[config.mk]
export PLATFORM = asap7
export DESIGN_NAME = tm1638_chain_controller
export DESIGN_NICKNAME = d
export VERILOG_FILES = /design/src/rtl/tm1638_pkg.sv /design/src/rtl/tm1638_shift_engine.sv /design/src/rtl/tm1638_chain_controller.sv
export SDC_FILE = /design/constraint.sdc
export NUM_CORES = 1
export LEC_CHECK = 0
export ABC_CLOCK_PERIOD_IN_PS = 700
export BUFFER_PORTS_ARGS = -buffer_cell BUFx2_ASAP7_75t_R
export CAP_MARGIN = 40
export CORE_ASPECT_RATIO = 2
export CORE_MARGIN = 0.5
export CORE_UTILIZATION = 52
export CORNER = BC
export CTS_CLUSTER_SIZE = 20
export DETAILED_ROUTE_END_ITERATION = 12
export GPL_TIMING_DRIVEN = 0
export PLACE_DENSITY = 0.78
export SYNTH_ARGS = -nofsm -noshare
export SYNTH_HDL_FRONTEND = slang
export SYNTH_SLANG_ARGS = --single-unit
[constraint.sdc]
# times in ps, capacitances in fF
create_clock -name clk -period 700 [get_ports clk]
set_input_delay 35 -clock clk [delete_from_list [all_inputs] [get_ports clk]]
set_output_delay 35 -clock clk [all_outputs]
set_load 0.5 [all_outputs]
[src/rtl/tm1638_pkg.sv]
// Shared constants, FSM state type and timing helper for the TM1638 chain controller.
package tm1638_pkg;

  localparam logic [7:0] C_READ_KEYS    = 8'h42;
  localparam logic [7:0] C_WRITE_DISP   = 8'h40;
  localparam logic [7:0] C_SET_ADDR_0   = 8'hC0;
  localparam logic [7:0] C_DISPLAY_BASE = 8'h88;
  localparam logic [7:0] C_DISPLAY_OFF  = 8'h80;

  typedef enum logic [2:0] {
    S_GAP,
    S_KEYCMD,
    S_KEYRD,
    S_MODE,
    S_ADDR,
    S_CTRL
  } state_e;

  // Serial clock half-period in system clock cycles, rounded up, never below 1.
  function automatic int unsigned calc_hp(input int unsigned clk_mhz,
                                          input int unsigned sclk_khz);
    int unsigned v;
    v = (clk_mhz * 1000 + 2 * sclk_khz - 1) / (2 * sclk_khz);
    return (v == 0) ? 1 : v;
  endfunction

endpackage

[src/rtl/tm1638_shift_engine.sv]
// Byte shifter for the TM1638 serial bus: LSB first, data changes on the falling
// edge of sio_clk, read data is captured on the cycle sio_clk rises.
module tm1638_shift_engine #(
  parameter int unsigned hp = 36
) (
  input  logic       clk,
  input  logic       rst,
  input  logic       start,
  input  logic [7:0] tx_byte,
  output logic       busy,
  output logic       done,
  output logic [7:0] rx_byte,
  output logic       sio_clk,
  input  logic       sio_data_in,
  output logic       sio_data_out
);

  localparam int unsigned CW = (hp > 1) ? $clog2(hp) : 1;
  localparam logic [CW-1:0] CNT_LAST = CW'(hp - 1);

  logic [CW-1:0] cnt_q;
  logic [2:0]    bit_q;
  logic          high_q;
  logic [7:0]    tx_q;

  // Bit timing: hp cycles low, hp cycles high per bit, eight bits per byte.
  always_ff @(posedge clk or posedge rst) begin
    if (rst) begin
      busy         <= 1'b0;
      done         <= 1'b0;
      rx_byte      <= 8'h00;
      sio_clk      <= 1'b1;
      sio_data_out <= 1'b0;
      cnt_q        <= '0;
      bit_q        <= 3'd0;
      high_q       <= 1'b0;
      tx_q         <= 8'h00;
    end else begin
      done <= 1'b0;
      if (!busy) begin
        if (start) begin
          busy         <= 1'b1;
          sio_clk      <= 1'b0;
          sio_data_out <= tx_byte[0];
          tx_q         <= tx_byte;
          bit_q        <= 3'd0;
          high_q       <= 1'b0;
          cnt_q        <= '0;
        end
      end else if (cnt_q != CNT_LAST) begin
        cnt_q <= cnt_q + 1'b1;
      end else begin
        cnt_q <= '0;
        if (!high_q) begin
          sio_clk        <= 1'b1;
          high_q         <= 1'b1;
          rx_byte[bit_q] <= sio_data_in;
        end else if (bit_q == 3'd7) begin
          busy <= 1'b0;
          done <= 1'b1;
        end else begin
          bit_q        <= bit_q + 3'd1;
          high_q       <= 1'b0;
          sio_clk      <= 1'b0;
          sio_data_out <= tx_q[bit_q + 3'd1];
        end
      end
    end
  end

endmodule

[src/rtl/tm1638_chain_controller.sv]
// Round-robin controller for a chain of TM1638 LED&KEY boards sharing sio_clk/DIO.
// Optional key debounce is built when TM1638_KEY_DEBOUNCE_EN is defined.
module tm1638_chain_controller
  import tm1638_pkg::*;
#(
  parameter int unsigned clk_mhz    = 50,
  parameter int unsigned sclk_khz   = 700,
  parameter int unsigned n_boards   = 2,
  parameter int unsigned deb_frames = 3
) (
  input  logic                    clk,
  input  logic                    rst,
  input  logic [64*n_boards-1:0]  seg,
  input  logic [8*n_boards-1:0]   led,
  input  logic [2:0]              brightness,
  input  logic                    display_en,
  output logic [8*n_boards-1:0]   keys,
  output logic                    key_event,
  output logic                    frame_done,
  output logic                    sio_clk,
  output logic [n_boards-1:0]     sio_stb,
  input  logic                    sio_data_in,
  output logic                    sio_data_out,
  output logic                    sio_data_out_en
);

  localparam int unsigned hp = calc_hp(clk_mhz, sclk_khz);
  localparam int unsigned BW = (n_boards > 1) ? $clog2(n_boards) : 1;
  localparam int unsigned GW = $clog2(clk_mhz + 1);

  state_e         state_q, ret_q;
  logic [BW-1:0]  board_q;
  logic [GW-1:0]  gap_q;
  logic [4:0]     byte_q;
  logic           eng_start_q;
  logic [7:0]     eng_tx_q;
  logic           eng_busy, eng_done;
  logic [7:0]     eng_rx;
  logic [7:0]     raw_q, raw_next;
  logic [63:0]    snap_seg_q;
  logic [7:0]     snap_led_q;
  logic [2:0]     snap_bri_q;
  logic           snap_en_q;
  logic [n_boards-1:0] stb_sel;
  logic [7:0]     addr_byte;
  logic [7:0]     key_slice_next;
  logic [7:0]     keys_cur;
  logic [2:0]     digit;
  logic [1:0]     rd_inv;
  logic           unused_rx;

  assign unused_rx = ^{eng_rx[7:5], eng_rx[3:1]};
  assign keys_cur  = keys[8*board_q +: 8];

  tm1638_shift_engine #(
    .hp(hp)
  ) u_engine (
    .clk          (clk),
    .rst          (rst),
    .start        (eng_start_q),
    .tx_byte      (eng_tx_q),
    .busy         (eng_busy),
    .done         (eng_done),
    .rx_byte      (eng_rx),
    .sio_clk      (sio_clk),
    .sio_data_in  (sio_data_in),
    .sio_data_out (sio_data_out)
  );

  // Strobe pattern for the board currently being served.
  always_comb begin
    stb_sel          = '1;
    stb_sel[board_q] = 1'b0;
  end

  // Display data byte for the address stream: even = digit, odd = LED, highest digit first.
  always_comb begin
    digit     = ~byte_q[3:1];
    addr_byte = byte_q[0] ? {7'b0, snap_led_q[digit]} : snap_seg_q[{digit, 3'b000} +: 8];
  end

  // Merge the just-received key byte: bit0 -> key 7-i, bit4 -> key 3-i.
  always_comb begin
    rd_inv                    = ~byte_q[1:0];
    raw_next                  = raw_q;
    raw_next[{1'b1, rd_inv}]  = eng_rx[0];
    raw_next[{1'b0, rd_inv}]  = eng_rx[4];
  end

`ifdef TM1638_KEY_DEBOUNCE_EN
  localparam int unsigned DW = $clog2(deb_frames + 1);

  logic [DW-1:0] deb_cnt_q [8*n_boards];
  logic [DW-1:0] deb_cnt_next [8];
  logic          key_apply;

  assign key_apply = (state_q == S_KEYRD) && eng_done && (byte_q == 5'd3);

  // A key flips only after deb_frames consecutive disagreeing scans.
  always_comb begin
    for (int k = 0; k < 8; k++) begin
      key_slice_next[k] = keys_cur[k];
      deb_cnt_next[k]   = '0;
      if (raw_next[k] != keys_cur[k]) begin
        if (deb_cnt_q[8*board_q + k] == DW'(deb_frames - 1)) begin
          key_slice_next[k] = raw_next[k];
        end else begin
          deb_cnt_next[k] = deb_cnt_q[8*board_q + k] + 1'b1;
        end
      end
    end
  end

  // Per-key debounce counters, updated only for the board just scanned.
  always_ff @(posedge clk or posedge rst) begin
    if (rst) begin
      for (int i = 0; i < 8*n_boards; i++) deb_cnt_q[i] <= '0;
    end else if (key_apply) begin
      for (int k = 0; k < 8; k++) deb_cnt_q[8*board_q + k] <= deb_cnt_next[k];
    end
  end
`else
  localparam int unsigned unused_deb_frames = deb_frames;
  assign key_slice_next = raw_next;
`endif

  // Command sequencer: strobes, gaps, byte scheduling, snapshot and key update.
  always_ff @(posedge clk or posedge rst) begin
    if (rst) begin
      state_q         <= S_GAP;
      ret_q           <= S_KEYCMD;
      board_q         <= '0;
      gap_q           <= '0;
      byte_q          <= 5'd0;
      eng_start_q     <= 1'b0;
      eng_tx_q        <= 8'h00;
      raw_q           <= 8'h00;
      snap_seg_q      <= 64'h0;
      snap_led_q      <= 8'h00;
      snap_bri_q      <= 3'd0;
      snap_en_q       <= 1'b0;
      sio_stb         <= '1;
      sio_data_out_en <= 1'b0;
      keys            <= '0;
      key_event       <= 1'b0;
      frame_done      <= 1'b0;
    end else begin
      eng_start_q     <= 1'b0;
      key_event       <= 1'b0;
      frame_done      <= 1'b0;
      sio_data_out_en <= 1'b1;
      case (state_q)
        S_GAP: begin
          sio_stb <= '1;
          if (gap_q == GW'(clk_mhz) && !eng_busy) begin
            gap_q       <= '0;
            state_q     <= ret_q;
            sio_stb     <= stb_sel;
            eng_start_q <= 1'b1;
            case (ret_q)
              S_MODE: begin
                eng_tx_q   <= C_WRITE_DISP;
                snap_seg_q <= seg[64*board_q +: 64];
                snap_led_q <= led[8*board_q +: 8];
                snap_bri_q <= brightness;
                snap_en_q  <= display_en;
              end
              S_ADDR: begin
                eng_tx_q <= C_SET_ADDR_0;
                byte_q   <= 5'd0;
              end
              S_CTRL: begin
                eng_tx_q <= snap_en_q ? (C_DISPLAY_BASE | {5'b0, snap_bri_q}) : C_DISPLAY_OFF;
              end
              default: eng_tx_q <= C_READ_KEYS;
            endcase
          end else begin
            gap_q <= gap_q + 1'b1;
          end
        end
        S_KEYCMD: begin
          if (eng_done) begin
            state_q         <= S_KEYRD;
            sio_data_out_en <= 1'b0;
            eng_start_q     <= 1'b1;
            eng_tx_q        <= 8'h00;
            byte_q          <= 5'd0;
            raw_q           <= 8'h00;
          end
        end
        S_KEYRD: begin
          if (eng_done) begin
            raw_q <= raw_next;
            if (byte_q == 5'd3) begin
              keys[8*board_q +: 8] <= key_slice_next;
              key_event            <= (key_slice_next != keys_cur);
              state_q              <= S_GAP;
              ret_q                <= S_MODE;
              sio_stb              <= '1;
            end else begin
              sio_data_out_en <= 1'b0;
              byte_q          <= byte_q + 5'd1;
              eng_start_q     <= 1'b1;
            end
          end else begin
            sio_data_out_en <= 1'b0;
          end
        end
        S_MODE: begin
          if (eng_done) begin
            state_q <= S_GAP;
            ret_q   <= S_ADDR;
            sio_stb <= '1;
          end
        end
        S_ADDR: begin
          if (eng_done) begin
            if (byte_q == 5'd16) begin
              state_q <= S_GAP;
              ret_q   <= S_CTRL;
              sio_stb <= '1;
            end else begin
              eng_tx_q    <= addr_byte;
              byte_q      <= byte_q + 5'd1;
              eng_start_q <= 1'b1;
            end
          end
        end
        S_CTRL: begin
          if (eng_done) begin
            state_q <= S_GAP;
            ret_q   <= S_KEYCMD;
            sio_stb <= '1;
            if (board_q == BW'(n_boards - 1)) begin
              board_q    <= '0;
              frame_done <= 1'b1;
            end else begin
              board_q <= board_q + 1'b1;
            end
          end
        end
        default: state_q <= S_GAP;
      endcase
    end
  end

endmodule

# After elaboration in Yosys (flattened, before gate mapping)
# Cells that the tools add are included.
[classes] n_addsub=6 n_lt_le_gt_ge=10 n_eq_ne=30 shift=6 n_mux=105 n_bitwise=6 n_reduce_logical=28
[op_table] operator="$shiftx A128 B8 Y64" n=1
[op_table] operator="$shiftx A64 B7 Y8" n=1
[op_table] operator="$mux W3" n=18
[op_table] operator="$mux W8" n=6
[op_table] operator="$pmux W8 S3" n=2
[op_table] operator="$mux W1" n=44
[op_table] operator="$mux W5" n=7
[op_table] operator="$neg A4 Y34" n=1
[op_table] operator="$shift A8 B34 Y16 const A" n=1
[op_table] operator="$shiftx A8 B34 Y16" n=1
[op_table] operator="$shiftx A16 B5 Y8" n=2
[op_table] operator="$bwmux W8" n=3
[op_table] operator="$mux W6" n=4
[op_table] operator="$pmux W5 S4" n=1
[op_table] operator="$bwmux W16" n=1
[op_table] operator="$lt A3 B4 Y1 const B" n=4
[op_table] operator="$ne A2 B2 Y1 const B" n=8
[op_table] operator="$pmux W8 S2" n=1
[op_table] operator="$eq A3 B3 Y1 const B" n=5
[op_table] operator="$pmux W3 S5" n=1
[op_table] operator="$reduce_and A3 Y1" n=5
[op_table] operator="$ne A2 B1 Y1 const B" n=7
[op_table] operator="$reduce_and A7 Y1" n=2
[op_table] operator="$add A6 B1 Y6 const B" n=2
[op_table] operator="other kinds (41)" n=63
[word_totals] ff_bits=162 word_cells=217

# Logic depth before layout (Yosys ltp)
[logic_depth] ltp_word=11 mapped_depth=10

# Cells and area by module
# From an unflattened synthesis, not the netlist that was laid out.
[unflattened] cells_unflattened=1068 hier_area_um2=142.622
[modules_own_cells] module="tm1638_chain_controller" instances=1 cells_each=898 area_per_inst_um2=118.696 seq_area_each_um2=50.039
[modules_own_cells] module="tm1638_shift_engine" instances=1 cells_each=170 area_per_inst_um2=23.926 seq_area_each_um2=11.372

# Worst setup path after synthesis
# No wires, ideal clock.
[synth_path] kind="register to register" start="register u_engine.busy" end="register snap_seg_q[45]" setup_ps=14.7 arrival_ps=222.7 required_ps=685.3 slack_ps=462.7 stages_incl_launch_ff=11 n_path_buf=4 synth_period_minus_slack_ps=237.3 path_cell_list="DFFASRHQNx1 > BUFx6f > INVx4 > OR4x1 > OR5x1 > OR2x2 > BUFx6f > BUFx6f > BUFx12f > NAND2x1 > OA21x2"
[synth_between] elab_chain_cells=3
[synth_rtl] element="start, declared" line_no="tm1638_shift_engine.sv:10" text="output logic busy,"
[synth_rtl] element="start signal, assigned" line_no="tm1638_shift_engine.sv:29" text="busy <= 1'b0;"
[synth_rtl] element="start signal, assigned" line_no="tm1638_shift_engine.sv:42" text="busy <= 1'b1;"
[synth_rtl] element="start signal, assigned" line_no="tm1638_shift_engine.sv:59" text="busy <= 1'b0;"
[synth_rtl] element="$logic_not A1 Y1"
[synth_rtl] element="$logic_and A1 B1 Y1" line_no="tm1638_chain_controller.sv:155" text="if (gap_q == GW'(clk_mhz) && !eng_busy) begin"
[synth_rtl] element="$reduce_and A3 Y1 (no line)"
[synth_rtl] element="end signal, assigned" line_no="tm1638_chain_controller.sv:163" text="snap_seg_q <= seg[64*board_q +: 64];"
[synth_rtl] element="end, declared" line_no="tm1638_chain_controller.sv:40" text="logic [63:0] snap_seg_q;"
# No other way between the ends.
# A chain may end at the register's enable or synchronous reset.

# Worst setup path in the final report
[layout_path] start="register state_q[1]" end="register snap_seg_q[48]"
[layout_between] elab_chain_cells=2
[layout_rtl] element="start, declared" line_no="tm1638_chain_controller.sv:31" text="state_e state_q, ret_q;"
[layout_rtl] element="start signal, assigned" line_no="tm1638_chain_controller.sv:157" text="state_q <= ret_q;"
[layout_rtl] element="$logic_not A3 Y1" line_no="tm1638_chain_controller.sv:152" text="case (state_q)"
[layout_rtl] element="$reduce_and A3 Y1 (no line)"
# No other way between the ends.

==> flow_summary.toml <==
[cells_and_area]
nNetsFinal = 1557
antennaDiodeCount = 0
multi_input_area_um2 = 69.40
most-common-layout-cells = "BUFx2_ASAP7_75t_R (253), DFFASRHQNx1_ASAP7_75t_R (156), TIEHIx1_ASAP7_75t_R (156)"
syn2layout_area_growth_pct = 25.04
finalNonFillerCells = 1589
post_route_cells_drive_above_1_share_pct = 40.38
fillCellCount = 1332
layout_commonest_cell = "BUFx2_ASAP7_75t_R"
sequential_cell_area_um2 = 59.14

[worst_setup_path]
worstSetupStartpointType = "flop"
setup.worst_path.end_class = "flop"
r2r_slack_ps = 426
rr_endpoint = "snap_seg_q[48]$_DFFE_PP0P_"
worstReg2RegStart = "state_q[1]$_DFFE_PP0P_"
crit_fanout = 10
criticalPathCategory = "reg2reg"
worstPathRequired_ps = 743
critPathCapture = "snap_seg_q[48]$_DFFE_PP0P_"
data_arrival_time_of_the_worst_path_ps = 317
crit_path_start = "state_q[1]$_DFFE_PP0P_"
number_of_cell_instances_on_the_worst_register_to_register_path = 10

[synth]
synth-simple-area-share_pct = 24.34
netlist_instances = 1026
synthesis.area_um2 = 138.0
async_reset_ff_share_pct = 100.0
synth_compound_gate_area_share_pct = 24.10
postSynthAreaPerCell_um2 = 0.1345
post_synthesis_adder_cell_area_fraction_pct = 0
dominantRegCellSynth = "DFFASRHQNx1_ASAP7_75t_R"
synth_xor_xnor_area_share_pct = 1.860
synth_cell_types = 38
synthesis.yosys.warnings = 1
main_combinational_cell_family_by_area_after_synthesis = "simple AND/OR/NAND/NOR gates"
ys_seq_area_share_pct = 42.86
postSynthRegisterBits = 156

[die]
die_h_um = 24.03
core-area_um2 = 262.7
num_rows = 85
die_width_um = 12.52
fp.dieArea_um2 = 300.8
io_pins = 174
floorplan.initialDensity_pct = 52.51

[route]
post-route-drc-count = 0
drtAntennaViolNets = 0
vias_per_cell = 6.617
wire_per_inst_um = 1.956
detail_route.wirelength_um = 3108
drt_first_iter_violations = 179
drtPass1Iterations = 4
routed-via-count = 10520

[power]
power_frac_seq_pct = 28.3
intPower_uw = 478.5
vdd_ir_drop_max_mv = 1.988
pwr-share-clk_pct = 62.9
static-leakage-power_uw = 0.1002
switching_share_pct = 26.86
p_sw_uw = 175.8
pwr_density_cell_mw_per_mm2 = 3793
share_comb_of_total_power_pct = 8.7

[timing]
finalSetupTns_ps = 0
highest_achievable_clock_rate_ghz = 3.649
rsz0062_at_grt = "no"
slew_viol_final = 0
finalWorstPathRequiredPeriod_ps = 274.0
max_slew.worst_pin.slew_ps = 92.66
setup_viol = 0
finalHoldViolCount = 0
fin_skew_ps = 5.940
worst_slew_margin_rel_pct = 71.04
fin_crit_sh_pct = 39.15

[global_route]
global_route.usage.total_pct = 13.10
grt_start_max_net_pins = 49
grt_pass1_vias = 10280
grt_pass1_wl_um = 4964
grt_overflow_total = 0

[cts]
clk-insertion-delay-late_ps = 61
clock-sinks = 156
path_clk_slew_ps = 10
postCtsSetupBuffers = 0
tritoncts.num_buffers = 17
cts.path.max_buffers = 2
tritoncts = "built"
cts_repair_resize_count = 0
cts-root-buf = "BUFx8_ASAP7_75t_R"
clock_tree.htree_level_count = 4

[placed_design]
portbufs = 173
numPlacedInstances = 1527
place_hpwl_um = 2437
place_congestion = 0.5810

[status]
run_status = "completed"

[run]
timing.max_cap.violations = 0

[min_path]
hold_path_class = "in2async"
registers in the layout, indices dropped and copies added (netlist names), 5 cells and up:
signal          flops
snap_seg_q         64
keys               16
eng_tx_q            8
raw_q               8
snap_led_q          8
u_engine.tx_q       8
gap_q               6
u_engine.cnt_q      6
byte_q              5
cell usage after synthesis, types with 5 or more instances:
| cell | instances | area (um^2) |
|---|---|---|
| BUFx2_ASAP7_75t_R | 47 | 3.426 |
| DFFASRHQNx1_ASAP7_75t_R | 156 | 59.14 |
| AOI21x1_ASAP7_75t_R | 14 | 1.633 |
| INVx1_ASAP7_75t_R | 85 | 3.718 |
| BUFx3_ASAP7_75t_R | 16 | 1.400 |
| OA211x2_ASAP7_75t_R | 31 | 3.616 |
| OR3x1_ASAP7_75t_R | 36 | 3.149 |
| OR4x1_ASAP7_75t_R | 11 | 1.123 |
| OR2x2_ASAP7_75t_R | 7 | 0.6124 |
| NAND2x1_ASAP7_75t_R | 129 | 11.28 |
| OA21x2_ASAP7_75t_R | 94 | 9.594 |
| AO32x1_ASAP7_75t_R | 5 | 0.5832 |
| XNOR2x2_ASAP7_75t_R | 13 | 2.085 |
| AND2x2_ASAP7_75t_R | 109 | 9.535 |
| AND3x1_ASAP7_75t_R | 35 | 3.062 |
| AO21x1_ASAP7_75t_R | 140 | 12.25 |
| OAI21x1_ASAP7_75t_R | 16 | 1.866 |
| OAI22x1_ASAP7_75t_R | 8 | 1.166 |
| NOR2x1_ASAP7_75t_R | 33 | 2.887 |
how the worst min path moves through the flow:
stage / startpoint / end / slack (ps) / cells after the start
floorplan: raw_q[0]$_DFFE_PP0P_ / raw_q[0]$_DFFE_PP0P_ / 37 / 1
global placement: raw_q[0]$_DFFE_PP0P_ / raw_q[0]$_DFFE_PP0P_ / 38 / 1
detailed placement: raw_q[0]$_DFFE_PP0P_ / raw_q[0]$_DFFE_PP0P_ / 38 / 1
CTS: seg[69] / snap_seg_q[5]$_DFFE_PP0P_ / 0.05 / 3
global route: seg[127] / snap_seg_q[63]$_DFFE_PP0P_ / 0.4 / 3
finish: rst / keys[6]$_DFFE_PP0P_ / 1 / 3
cells by family after synthesis:
family | count (synthesis)
and+or+nand+nor | 375
AOI/OAI and AO/OA | 324
DFF | 156
buffers and inverters | 154
xor gates and xnor gates | 16
other | 1
routing by layer:
metal	wire, um	vias to the layer above	global-route usage [%]
M7	0	-	0
M3	1734	733	29.34
M4	251	84	2.817
M1	-	4056	-
M2	1029	5642	27.56
M6	0	0	0
M5	93	0	3.830
power groups by stage:
stage                     Clock [uW]  Combinational (uW)  Sequential, uW
after CTS                        415                56.4             186
after detailed placement           0                53.2             189
final                            412                57.2             185
after floorplan                    0                29.5             190
after global placement             0                50.2             190
after global routing             426                60.4             185
metrics by stage:
stage                     utilization [%]  total power, uW  setup slack, ps  area [um^2]  hold WS [ps]
final                               65.67            654.4            426.0        172.5         1.139
after global routing                65.67            671.1            423.8        172.5        0.3524
after CTS                           65.55            657.0            434.4        172.2       0.04704
after detailed placement            62.16            242.5            437.5        163.3         38.41
after global placement              61.78            239.8            141.6        162.3         38.36
after floorplan                         -            219.1            256.6        144.8         36.93
final cells by class:
class / count / area share [%]
Inverter: 87 / 2.256
Clock inverter: 8 / 0.3972
Sequential cell: 156 / 34.28
Tap cell: 170 / 2.873
Tie cell: 156 / 3.955
Clock buffer: 24 / 3.676
Buffer: 67 / 3.203
Multi-Input combinational cell: 715 / 40.23
Timing Repair Buffer: 206 / 9.135
what timing repair did:
| action | 4_1_cts | 5_1_grt |
|---|---|---|
| setup endpoints to repair | 0 | 0 |
| endpoints found under the hold margin | 60 | 4 |
| hold buffers | 26 | 4 |
worst max-delay path, stage by stage, from the launching register on:
cell and delay (ps):
DFFASRHQNx1_ASAP7_75t_R 39, BUFx3_ASAP7_75t_R 20, AND2x2_ASAP7_75t_R 23, NAND2x1_ASAP7_75t_R 22, OR5x1_ASAP7_75t_R 42, OR2x2_ASAP7_75t_R 20
BUFx6f_ASAP7_75t_R 15, BUFx6f_ASAP7_75t_R 19, BUFx12f_ASAP7_75t_R 19, NAND2x1_ASAP7_75t_R 8, OA21x2_ASAP7_75t_R 17
Note: power is estimated with default switching activity, not from simulation.
